`src/rtl/ws2812b_rx.sv`:
```
// WS2812B NRZ line decoder: recovers GRB pixels and frame boundaries from pulse widths.
// Optional error reporting is enabled by defining WS2812B_RX_ERR_EN.
module ws2812b_rx #(
    parameter int T_MIN_HIGH = 4,
    parameter int T_THRESH   = 30,
    parameter int T_MAX_LOW  = 100,
    parameter int T_RESET    = 2500
) (
    input  logic        clk,
    input  logic        reset_n,
    input  logic        din,
    output logic [23:0] pixel_data,
    output logic [15:0] pixel_index,
    output logic        pixel_valid,
    output logic        frame_done,
    output logic [15:0] frame_pixels,
    output logic        busy,
    output logic        err
);

    localparam logic [15:0] MIN_H  = 16'(T_MIN_HIGH);
    localparam logic [15:0] THRESH = 16'(T_THRESH);
    localparam logic [15:0] RST_N  = 16'(T_RESET);
    localparam logic [15:0] RST_M1 = 16'(T_RESET - 1);

    typedef enum logic [1:0] {WAIT_RST, IDLE, HIGH, LOW} state_t;

    state_t      state, state_n;
    logic        din_s1, din_s2;
    logic [15:0] hi_cnt, hi_n;
    logic [15:0] lo_cnt, lo_n;
    logic [23:0] sr, sr_n;
    logic [4:0]  bit_cnt, bc_n;
    logic [15:0] idx, idx_n;
    logic        in_frame, inf_n;
    logic [23:0] pd_n;
    logic [15:0] pi_n, fp_n;
    logic        pv_n, fd_n;
    logic        bit_val;
`ifdef WS2812B_RX_ERR_EN
    localparam logic [15:0] MAX_L = 16'(T_MAX_LOW);
    logic        err_n;
`endif

    assign bit_val = (hi_cnt >= THRESH);
    assign busy    = (state == HIGH) || (state == LOW);

    always_comb begin
        state_n = state;
        hi_n    = hi_cnt;
        lo_n    = lo_cnt;
        sr_n    = sr;
        bc_n    = bit_cnt;
        idx_n   = idx;
        inf_n   = in_frame;
        pd_n    = pixel_data;
        pi_n    = pixel_index;
        fp_n    = frame_pixels;
        pv_n    = 1'b0;
        fd_n    = 1'b0;
`ifdef WS2812B_RX_ERR_EN
        err_n   = 1'b0;
`endif
        unique case (state)
            // Only a full reset-length low gap proves we are aligned to a pixel boundary.
            WAIT_RST: begin
                if (din_s2) begin
                    lo_n = 16'd0;
                end else if (lo_cnt == RST_M1) begin
                    lo_n    = 16'd0;
                    state_n = IDLE;
                end else begin
                    lo_n = lo_cnt + 16'd1;
                end
            end
            IDLE: begin
                if (din_s2) begin
                    hi_n    = 16'd1;
                    state_n = HIGH;
                end
            end
            HIGH: begin
                if (din_s2) begin
                    if (hi_cnt != 16'hFFFF) hi_n = hi_cnt + 16'd1;
                end else if (hi_cnt < MIN_H) begin
                    // Glitch: lo_cnt is left running so the surrounding gap is measured whole.
                    state_n = in_frame ? LOW : IDLE;
`ifdef WS2812B_RX_ERR_EN
                    err_n   = 1'b1;
`endif
                end else begin
                    sr_n    = {sr[22:0], bit_val};
                    inf_n   = 1'b1;
                    lo_n    = 16'd1;
                    state_n = LOW;
                    if (bit_cnt == 5'd23) begin
                        pd_n  = {sr[22:0], bit_val};
                        pi_n  = idx;
                        pv_n  = 1'b1;
                        idx_n = idx + 16'd1;
                        bc_n  = 5'd0;
                    end else begin
                        bc_n = bit_cnt + 5'd1;
                    end
`ifdef WS2812B_RX_ERR_EN
                    if (hi_cnt > MAX_L) err_n = 1'b1;
`endif
                end
            end
            LOW: begin
                if (din_s2) begin
                    hi_n    = 16'd1;
                    state_n = HIGH;
`ifdef WS2812B_RX_ERR_EN
                    if (lo_cnt > MAX_L) err_n = 1'b1;
`endif
                end else if (lo_cnt == RST_N) begin
                    fp_n    = idx;
                    fd_n    = 1'b1;
                    idx_n   = 16'd0;
                    bc_n    = 5'd0;
                    sr_n    = 24'd0;
                    inf_n   = 1'b0;
                    lo_n    = 16'd0;
                    state_n = IDLE;
`ifdef WS2812B_RX_ERR_EN
                    if (bit_cnt != 5'd0) err_n = 1'b1;
`endif
                end else begin
                    lo_n = lo_cnt + 16'd1;
                end
            end
            default: state_n = WAIT_RST;
        endcase
    end

    always_ff @(posedge clk or negedge reset_n) begin
        if (!reset_n) begin
            din_s1       <= 1'b0;
            din_s2       <= 1'b0;
            state        <= WAIT_RST;
            hi_cnt       <= 16'd0;
            lo_cnt       <= 16'd0;
            sr           <= 24'd0;
            bit_cnt      <= 5'd0;
            idx          <= 16'd0;
            in_frame     <= 1'b0;
            pixel_data   <= 24'd0;
            pixel_index  <= 16'd0;
            pixel_valid  <= 1'b0;
            frame_done   <= 1'b0;
            frame_pixels <= 16'd0;
        end else begin
            din_s1       <= din;
            din_s2       <= din_s1;
            state        <= state_n;
            hi_cnt       <= hi_n;
            lo_cnt       <= lo_n;
            sr           <= sr_n;
            bit_cnt      <= bc_n;
            idx          <= idx_n;
            in_frame     <= inf_n;
            pixel_data   <= pd_n;
            pixel_index  <= pi_n;
            pixel_valid  <= pv_n;
            frame_done   <= fd_n;
            frame_pixels <= fp_n;
        end
    end

`ifdef WS2812B_RX_ERR_EN
    always_ff @(posedge clk or negedge reset_n) begin
        if (!reset_n) err <= 1'b0;
        else          err <= err_n;
    end
`else
    assign err = 1'b0;
`endif

endmodule
```
`config.mk`:
```
export PLATFORM = asap7
export DESIGN_NAME = ws2812b_rx
export DESIGN_NICKNAME = d
export VERILOG_FILES = /design/src/rtl/ws2812b_rx.sv
export SDC_FILE = /design/constraint.sdc
export NUM_CORES = 1
export LEC_CHECK = 0
export BUFFER_PORTS_ARGS = -buffer_cell BUFx2_ASAP7_75t_R
export CAP_MARGIN = 20
export CORE_ASPECT_RATIO = 1.5
export CORE_UTILIZATION = 42
export CORNER = WC
export DETAILED_ROUTE_END_ITERATION = 7
export GPL_TIMING_DRIVEN = 0
export SETUP_SLACK_MARGIN = 2.0
export SYNTH_ARGS = -nofsm -noshare
export SYNTH_HDL_FRONTEND = slang
export SYNTH_SLANG_ARGS = --single-unit
```
`constraint.sdc`:
```
# times in ps, capacitances in fF
create_clock -name clk -period 820 [get_ports clk]
set_clock_uncertainty 10 [all_clocks]
set_input_delay 0 -clock clk [delete_from_list [all_inputs] [get_ports clk]]
set_output_delay 0 -clock clk [all_outputs]
set_load 10 [all_outputs]
```
==> results.md, run 1 <==
* Status: finished, final reports clean
* Syn Inst Count at 732
* Post-synth top area share at 0.497
* Die H at 21.5 um
* Clock transition at path regs at 22 ps
* Reg area at 52.7 um2
* R2R setup slack at 257 ps
* Setup Viol. Count Final at 0
* Min cycle time layout at 563 ps
* Syn avg cell area at 0.145 um2
* Worst Setup End Kind: register
* DR pass1 iterations at 4
* Via/cell ratio at 6.46
* Post-Syn Area at 106 um2
* H-tree levels at 4
* Hold Path Class: primary input to register
* Die Wd at 15.0 um
* CTS tree: built
* Worst path cell trace: OR5x1 > OR3x1 > AOI211x1 > OR2x2 > OA211x2 > BUFx2
* Most frequent cells after synthesis: DFFASRHQNx1 (139), INVx1 (114), OR3x1 (57)
* Slew @ Worst Pin at 238 ps
* Arrival @ worst endpoint at 646 ps
* Most area-hungry cell type in the Yosys netlist: DFFASRHQNx1
* Post-route cell area at 128 um2
* Max transition margin at 0.256
* Routability congestion estimate at 0.528
* Core Box Area at 247 um2
* Initial Util at 0.428
* WL final at 2.04 mm
* Placed wire-length estimate at 1.44 mm
* WS Path Type: register to register
* Crit-path max FO at 7
* Number of antenna diodes at 0
* Maxcap violations at 0
* Seq/Total Area, Yosys at 0.497
* WL M2 at 761 um
* Clock power share at 0.467
* Clock Latency Late Sink at 127 ps
* CP Launch Type: register
* Combinational fraction of design power at 0.231
* RSZ-0062 raised after global routing: no
* Share of async-settable or async-resettable flops after synthesis at 1.00
* Seq pwr share at 0.302
* Row Count at 71
* PwrDens at 2670 nW/um2
* Clock sink total at 139
* Leakage at 1470 nW
* CP max stage delay at 127 ps
* Via Count at 7232
* CTS buffer count at 17
* # IOs at 63
* CTS root buffer: BUFx4
* First-pass GRT wire length at 3.34 mm
* Fin Setup TNS at 0 ps
* Max Used Layer: M5
* Psw at 0.000114 W
* Max clock buf depth at 2
* Multi-input logic area at 44.3 um2
* Crit-path slowest cell: DFFASRHQNx1
* IO Port Bufs at 61
* Ys flop type: DFFASRHQNx1
* Cell variety after synth at 36
* Fin. max-slew vios at 0
* Synth warnings at 1
* Fillers at 1395
* Flops & latches, synth at 139
* Vias in the first global route at 6795
* Grt total ovfl at 0
* DR DRC count at 0
* Switching portion of total power at 0.334
* P_int at 0.000226 W
* Starting DRT DRC Count at 161
* DP Area at 122 um2
* Share of layout cells above drive strength 1 at 0.294
* Fin. Hold Viols at 0
* Area contributors post-synth: DFFASRHQNx1 (50%), OAI21x1 (4.7%), INVx1 (4.7%)
* Cell with the most instances after synthesis: DFFASRHQNx1
* Max VDD drop at 885 uV
* Die ar. at 321 um2
* Wire length per cell at 1.82 um
* Highest clock rate at 1.78 GHz
* Antenna viol nets, final at 0
* Wire length on M4 at 107 um
* WP data required at 903 ps
* Gr usage total at 0.0804
* Largest net degree at the start of global routing at 56
* Nets at 968
* Layout area overhead at 20.7%
* Crit share post-route at 0.687
* Total M3 wirelength after detailed routing at 1.10 mm
-- state kept, by name (all words and copies together), names as in the netlist --
| name | count |
|---|---|
| bit_cnt | 5 |
| din_s1 | 1 |
| din_s2 | 1 |
| frame_done | 1 |
| frame_pixels | 16 |
| hi_cnt | 16 |
| idx | 16 |
| in_frame | 1 |
| lo_cnt | 16 |
| pixel_data | 24 |
| pixel_index | 16 |
| pixel_valid | 1 |
| sr | 23 |
| state | 2 |
-- logic make-up (layout without fill, tap and decap cells) --
group	after synthesis	after routing	share of synthesized area
flip-flops	139	139	0.497
other	2	140	0.000826
AO/OA/AOI/OAI	190	190	0.212
AND/OR/NAND/NOR	236	236	0.206
buffers and inverters	165	272	0.0843
-- cell usage in the layout, fill, tap and decap left out, types with 2 or more instances in the layout --
master	instances
AO31x2	5
NOR2x1	15
OA211x2	9
BUFx2	114
NAND2x1	47
AOI21x1	33
NOR3x1	3
AO21x1	22
BUFx10	19
OAI21x1	43
AND4x1	7
AO22x1	4
AO32x1	5
OA21x2	48
OA31x2	3
AOI22x1	6
OR5x1	11
INVx1	114
OR3x1	57
AOI211x1	6
BUFx6f	3
OR4x2	6
AND2x2	35
AND3x1	19
OR4x1	13
AND5x1	3
BUFx8	5
TIEHIx1	139
BUFx24	2
AO221x1	3
INVx4	3
DFFASRHQNx1	139
BUFx3	11
OR2x2	18
-- stage by stage --
stage,util,std cells,hold slack [ps],worst slack (ps),power (W)
global placement,0.487,1073,-3.22,268,0.000182
detailed placement,0.491,1075,-3.06,269,0.000183
global route,0.517,1119,12.1,246,0.000355
floorplan,-,870,-38.2,310,0.000168
finish,0.517,1119,21.9,257,0.000342
CTS,0.517,1118,0.145,261,0.000344
-- power by group through the flow --
| stage | registers, W | logic, W | clock network (W) |
|---|---|---|---|
| 4_1_cts | 0.000103 | 0.0000787 | 0.000162 |
| 3_5_place_dp | 0.000105 | 0.0000775 | 0 |
| 6_report | 0.000103 | 0.0000789 | 0.000160 |
| 3_3_place_gp | 0.000105 | 0.0000761 | 0 |
| 2_1_floorplan | 0.000105 | 0.0000636 | 0 |
| 5_1_grt | 0.000104 | 0.0000827 | 0.000168 |
-- what timing repair did --
action | CTS | global route
endpoints found under the hold margin | 140 | 8
setup buffers | 0 | 0
hold buffers | 12 | 1
-- cell type report --
cell class	count	share of cell area
clock inverters	3	0.00205
multi-input cells	426	0.346
repair buffers	76	0.0502
clock buffers	28	0.0397
tie cells	140	0.0479
inverters	114	0.0390
flip-flops and latches	139	0.412
well taps	142	0.0324
plain buffers	51	0.0309
-- worst max-delay path, delay by kind of cell, from the launching register on --
| family | cells | cell delay [ps] |
|---|---|---|
| AOI/OAI and AO/OA | 2 | 118 |
| DFF | 1 | 127 |
| buffers and inverters | 1 | 26 |
| and+or+nand+nor | 3 | 246 |
-- final timing paths --
kind	start	endpoint	depth (start not counted)
min in group asynchronous	reset_n	lo_cnt[10]	8
max	lo_cnt[3]	lo_cnt[10]	6
min	din	din_s1	7
max in group asynchronous	reset_n	pixel_data[4]	8
min reg2reg	din_s1	din_s2	1
max reg2reg	lo_cnt[3]	lo_cnt[10]	6
-- routing by layer --
metal / GRT usage / vias to the layer above
M1: - / 2785
M2: 0.167 / 4144
M3: 0.174 / 238
M4: 0.0211 / 65
M5: 0.0294 / 0
M6: 0 / 0
M7: 0 / -
Power figures use the tool's default switching activity.
==> run 2: changes to the inputs <==
ABC_AREA = 1   (was not set)
clock period = 460 ps   (was 820 ps; I/O delays follow)
==> run 2 against run 1 <==
  * Clock power up 70%
  * Final cell count up 14%
  * Largest power group is now combinational logic
  * Total power rose by 120%
  * Synthesized cell count rose by 11%
==> results.md, run 2 <==
* Top flop regs: pixel_data (24), sr (23)
* Final non-filler cell total at 1280
* Antenna viol nets, final at 0
* Final Util at 0.533
* Row Count at 75
* Wire length on M4 at 100 um
* Die H at 22.4 um
* Crit-path slowest cell: DFFASRHQNx1
* Fillers at 1513
* Most area-hungry cell type in the Yosys netlist: DFFASRHQNx1
* Arrival @ worst endpoint at 524 ps
* Grt total ovfl at 0
* # IOs at 63
* Area contributors post-synth: DFFASRHQNx1 (45%), OAI21x1 (17%), NAND2x1 (8.3%)
* Crit share post-route at 0.966
* Total M3 wirelength after detailed routing at 1.23 mm
* Ys flop type: DFFASRHQNx1
* Max clock buf depth at 2
* Cell with the most instances after synthesis: OAI21x1
* Cell variety after synth at 30
* Via Count at 7632
* Core Box Area at 274 um2
* Largest net degree at the start of global routing at 54
* CP max stage delay at 96 ps
* Worst Setup End Kind: register
* CTS root buffer: BUFx4
* Fin. max-slew vios at 0
* Routability congestion estimate at 0.531
* R2R setup slack at 16 ps
* Initial Util at 0.424
* Clock sink total at 139
* Synth warnings at 1
* Tightest hold margin at 21.9 ps
* Critical path's top delay family: simple AND/OR/NAND/NOR gates
* IO Port Bufs at 61
* Largest register FFs at 24
* Clock Latency Late Sink at 127 ps
* Seq/Total Area, Yosys at 0.453
* Fin Setup TNS at 0 ps
* Syn Inst Count at 813
* Crit path buf inv count at 3
* Multi-input logic area at 55.4 um2
* WS Path Type: register to register
* Starting DRT DRC Count at 110
* Clock transition at path regs at 23 ps
* Placed wire-length estimate at 1.53 mm
* PwrDens at 5120 nW/um2
* Via/cell ratio at 5.96
* Tot Pwr at 0.000750 W
* Post-synth top area share at 0.453
* Max transition margin at 0.533
* WL final at 2.16 mm
* DR DRC count at 0
* Nets at 1120
* Max VDD drop at 2210 uV
* CTS buffer count at 17
* Max Used Layer: M5
* Worst path cell trace: BUFx3 > NAND2x1 > NOR2x1 > NAND2x1 > NOR2x1 > NAND3x2 > AND2x4 > NAND2x2 > BUFx12f > BUFx12f > OAI21x1
* Biggest register: pixel_data
* Share of async-settable or async-resettable flops after synthesis at 1.00
* Reg area at 52.7 um2
* Fin. Hold Viols at 0
* Setup Viol. Count Final at 0
* Post-Syn Area at 116 um2
* Vias in the first global route at 7429
* Slew @ Worst Pin at 149 ps
* Crit-path max FO at 7
* Syn avg cell area at 0.143 um2
* RSZ-0062 raised after global routing: yes
* Gr usage total at 0.0790
* Hold Path Class: primary input to register
* Most frequent cells after synthesis: OAI21x1 (173), DFFASRHQNx1 (139), INVx1 (120)
* Min cycle time layout at 444 ps
* Leakage at 1690 nW
* Flops & latches, synth at 139
* Die ar. at 349 um2
* H-tree levels at 4
* Maxcap violations at 0
* Number of antenna diodes at 0
* Most frequent cells in the layout: OAI21x1 (173), DFFASRHQNx1 (139), TIEHIx1 (139)
* Share of layout cells above drive strength 1 at 0.264
* Inst Count DP at 1164
* CTS tree: built
* DR pass1 iterations at 3
* Die Wd at 15.6 um
* Layout area overhead at 25.8%
* Status: finished, final reports clean
* WP data required at 540 ps
* Commonest non-fill, non-tap cell in the layout: OAI21x1
* CP Launch Type: register
* First-pass GRT wire length at 3.58 mm
* Highest clock rate at 2.25 GHz
* WL M2 at 786 um
* Wire length per cell at 1.69 um
[run 2: cell types whose count changed in the layout (fill, tap and decap cells not counted), moves of 15 or more]
cell and change:
BUFx6f +17, NOR2x1 +36, OAI21x1 +130, AOI21x1 -15
OR2x2 -15, OR3x1 -52, NAND3x1 +29, OA21x2 -43
BUFx2 +21, AO21x1 +15, NAND2x1 +55, XOR2x2 +19
[run 2: worst register-to-register path, stage delays in order, from the launching register on]
cell and delay (ps):
DFFASRHQNx1 96, BUFx3 41, NAND2x1 18, NOR2x1 23, NAND2x1 23, NOR2x1 26
NAND3x2 36, AND2x4 38, NAND2x2 17, BUFx12f 32, BUFx12f 31, OAI21x1 17
[run 2: per-stage QoR]
step	instance area [um2]	worst slack (ps)
2_1_floorplan	123	-4.87
3_3_place_gp	132	-55.0
3_5_place_dp	133	-55.2
4_1_cts	143	1.61
5_1_grt	146	-0.154
6_report	146	15.8
[run 2: layer usage]
metal  GRT usage  up-vias
M2         0.161     4334
M5        0.0222        0
M7             0        -
M3         0.180      202
M4        0.0191       47
M6             0        0
M1             -     3049
[run 2: what timing repair did]
| item | CTS | global route |
|---|---|---|
| pin swaps | 10 | 10 |
| hold endpoints to repair | 140 | 0 |
| setup buffers | 46 | 26 |
| hold buffers | 13 | 0 |
| endpoints found under the setup margin | 126 | 93 |
| gates cloned | 1 | 0 |
[run 2: report_power, final]
group | switching (W) | internal [W] | total, W
Sequential | 0.0000124 | 0.000186 | 0.000198
Combinational | 0.000168 | 0.000110 | 0.000279
Clock | 0.000111 | 0.000161 | 0.000272
Total | 0.000292 | 0.000456 | 0.000750
[run 2: final timing paths]
path                                 from                to  depth (start not counted)
worst max-delay path            hi_cnt[5]            sr[12]                         11
worst min-delay path                  din            din_s1                          7
worst max register to register  hi_cnt[5]            sr[12]                         11
worst min register to register     din_s1            din_s2                          1
max in group asynchronous         reset_n         hi_cnt[2]                          9
min in group asynchronous         reset_n  frame_pixels[10]                          8
[run 2: cells by family after synthesis]
group,Yosys count,share of synthesized area
simple gates,251,0.212
xor+xnor,22,0.0303
other cells,2,0.000752
buf+inv,165,0.0787
flops,139,0.453
compound gates,234,0.225
[run 2: layout make-up]
cell class                 instances  share of cell area
multi-input combinational        507               0.379
sequential                       139               0.360
timing repair buffer             149              0.0871
tie                              140              0.0418
inverter                         128              0.0405
clock buffer                      23              0.0301
tap                              150              0.0299
buffer                            35              0.0273
clock inverter                     9             0.00478
==> run 3: changes to the inputs <==
==> constraint.sdc (replaced) <==
# times in ps, capacitances in fF
create_clock -name clk -period 460 [get_ports clk]
set_clock_uncertainty 10 [all_clocks]
set_input_delay 23 -clock clk [delete_from_list [all_inputs] [get_ports clk]]
set_output_delay 23 -clock clk [all_outputs]
set_load 10 [all_outputs]
==> run 3 against run 2 <==
  * Die area unchanged
  * Clock-buffer cell count stayed put
  * Maximum frequency up 0.10%
  * Worst setup slack improved by 0.45 ps
  * Register-to-register slack barely moved
  * Cell area barely moved
  * Critical path depth unchanged
  * Hold slack worse by 2.6 ps
  * Critical endpoint unchanged
  * Largest power group unchanged
==> results.md, run 3 (same netlist as run 2, synthesis figures left out) <==
* Min cycle time layout at 444 ps
* Post-route cell area at 146 um2
* Clock power share at 0.363
* Placed wire-length estimate at 1.53 mm
* IO Port Bufs at 61
* Slew @ Worst Pin at 146 ps
* Commonest non-fill, non-tap cell in the layout: OAI21x1
* Starting DRT DRC Count at 90
* WS Path Type: register to register
* Number of antenna diodes at 0
* DR pass1 iterations at 3
* CTS tree: built
* Fin Setup TNS at 0 ps
* Grt total ovfl at 0
* Leakage at 1690 nW
* Status: finished, final reports clean
* Initial Util at 0.424
* First-pass GRT wire length at 3.59 mm
* Combinational fraction of design power at 0.372
* Maxcap violations at 0
* Crit-path max FO at 7
* RSZ-0062 raised after global routing: yes
* Capturing point of the worst reg2reg path: sr[12]
* Hold Crit Endpoint: din_s1
* Vias in the first global route at 7429
* Max transition margin at 0.543
* Critical path's top delay family: simple AND/OR/NAND/NOR gates
* DR DRC count at 0
* Row Count at 75
* Layout area overhead at 25.7%
* WP data required at 539 ps
* Gr usage total at 0.0791
* Reg area at 52.7 um2
* WL final at 2.16 mm
* Share of layout cells above drive strength 1 at 0.263
* Hold Path Class: primary input to register
* CP Launch Type: register
* Clock Latency Late Sink at 127 ps
* Antenna viol nets, final at 0
* Die ar. at 349 um2
* Most frequent cells in the layout: OAI21x1 (173), DFFASRHQNx1 (139), TIEHIx1 (139)
* Final WS setup at 16.2 ps
* Worst R2R Start: hi_cnt[5]
* # IOs at 63
* Die Wd at 15.6 um
* Multi-input logic area at 55.4 um2
* R2R setup slack at 16 ps
* Worst Setup End Kind: register
* Wire length per cell at 1.69 um
* CP max stage delay at 96 ps
* Largest register FFs at 24
* Max clock buf depth at 2
* Setup Viol. Count Final at 0
* Arrival @ worst endpoint at 523 ps
* Die H at 22.4 um
* R2R depth at 11
* Via/cell ratio at 5.97
* Hold path startpoint: din
* Tightest hold margin at 19.3 ps
* Core Box Area at 274 um2
* Top flop regs: pixel_data (24), sr (23)
* Fin. max-slew vios at 0
* P_int at 0.000456 W
* PwrDens at 5130 nW/um2
* Post-place setup slack at -55.2 ps
* H-tree levels at 4
* Clock sink total at 139
* CTS buffer count at 17
* Clock transition at path regs at 23 ps
* Max VDD drop at 2200 uV
* Psw at 0.000292 W
* Fillers at 1508
* Crit path buf inv count at 3
* Routability congestion estimate at 0.531
* Largest net degree at the start of global routing at 54
* Fin. Hold Viols at 0
* DP Area at 133 um2
* Biggest register: pixel_data
* Highest clock rate at 2.25 GHz
* Seq pwr share at 0.265
* Crit-path slowest cell: DFFASRHQNx1
* Switching portion of total power at 0.389
* Via Count at 7642
* Nets at 1119
* CTS root buffer: BUFx4
* Crit share post-route at 0.965
* WHS Path Cells at 6
* Worst path cell trace: BUFx3 > NAND2x1 > NOR2x1 > NAND2x1 > NOR2x1 > NAND3x2 > AND2x4 > NAND2x2 > BUFx12f > BUFx12f > OAI21x1
==> run 3: worst max path at each step <==
stage | start | end | slack, ps | depth (start not counted)
6_report | hi_cnt[5] | sr[12] | 16 | 11
5_1_grt | hi_cnt[13] | sr[12] | -0.2 | 10
4_1_cts | hi_cnt[8] | lo_cnt[11] | 2 | 9
3_5_place_dp | lo_cnt[13] | sr[10] | -55 | 11
3_3_place_gp | lo_cnt[13] | sr[10] | -55 | 11
2_1_floorplan | lo_cnt[13] | sr[10] | -5 | 11
==> run 3: per-layer routing <==
layer,track usage,wire length (um)
M2,0.162,787
M3,0.180,1230
M4,0.0191,101
M5,0.0222,49
M6,0,0
M7,0,0
==> run 3: stage by stage <==
| step | cells | total power (W) | util |
|---|---|---|---|
| 2_1_floorplan | 951 | 0.000398 | - |
| 3_3_place_gp | 1162 | 0.000430 | 0.480 |
| 3_5_place_dp | 1164 | 0.000433 | 0.484 |
| 4_1_cts | 1254 | 0.000737 | 0.522 |
| 5_1_grt | 1279 | 0.000781 | 0.533 |
| 6_report | 1279 | 0.000749 | 0.533 |
==> run 3: area by class of cell <==
class / instances / share of cell area
Multi-Input combinational cell: 507 / 0.379
Sequential cell: 139 / 0.360
Timing Repair Buffer: 148 / 0.0862
Tie cell: 140 / 0.0419
Inverter: 128 / 0.0405
Clock buffer: 23 / 0.0301
Tap cell: 150 / 0.0299
Buffer: 35 / 0.0273
Clock inverter: 9 / 0.00479
==> run 3: worst register-to-register path, stage delays in order, from the launching register on <==
cell and delay (ps):
DFFASRHQNx1 96, BUFx3 40, NAND2x1 18, NOR2x1 23
NAND2x1 23, NOR2x1 26, NAND3x2 36, AND2x4 38
NAND2x2 17, BUFx12f 32, BUFx12f 31, OAI21x1 17
==> run 3: what timing repair did <==
action,in CTS,in global routing
hold endpoints to repair,90,0
setup buffers,46,26
cloned,1,0
hold buffers,12,0
pin swaps,10,10
setup endpoints to repair,126,93
==> run 3: power groups by stage <==
stage | combinational [W] | clock, W | sequential (W)
3_3_place_gp | 0.000222 | 0 | 0.000208
5_1_grt | 0.000294 | 0.000287 | 0.000200
3_5_place_dp | 0.000226 | 0 | 0.000208
2_1_floorplan | 0.000193 | 0 | 0.000205
6_report | 0.000279 | 0.000272 | 0.000198
4_1_cts | 0.000261 | 0.000277 | 0.000199
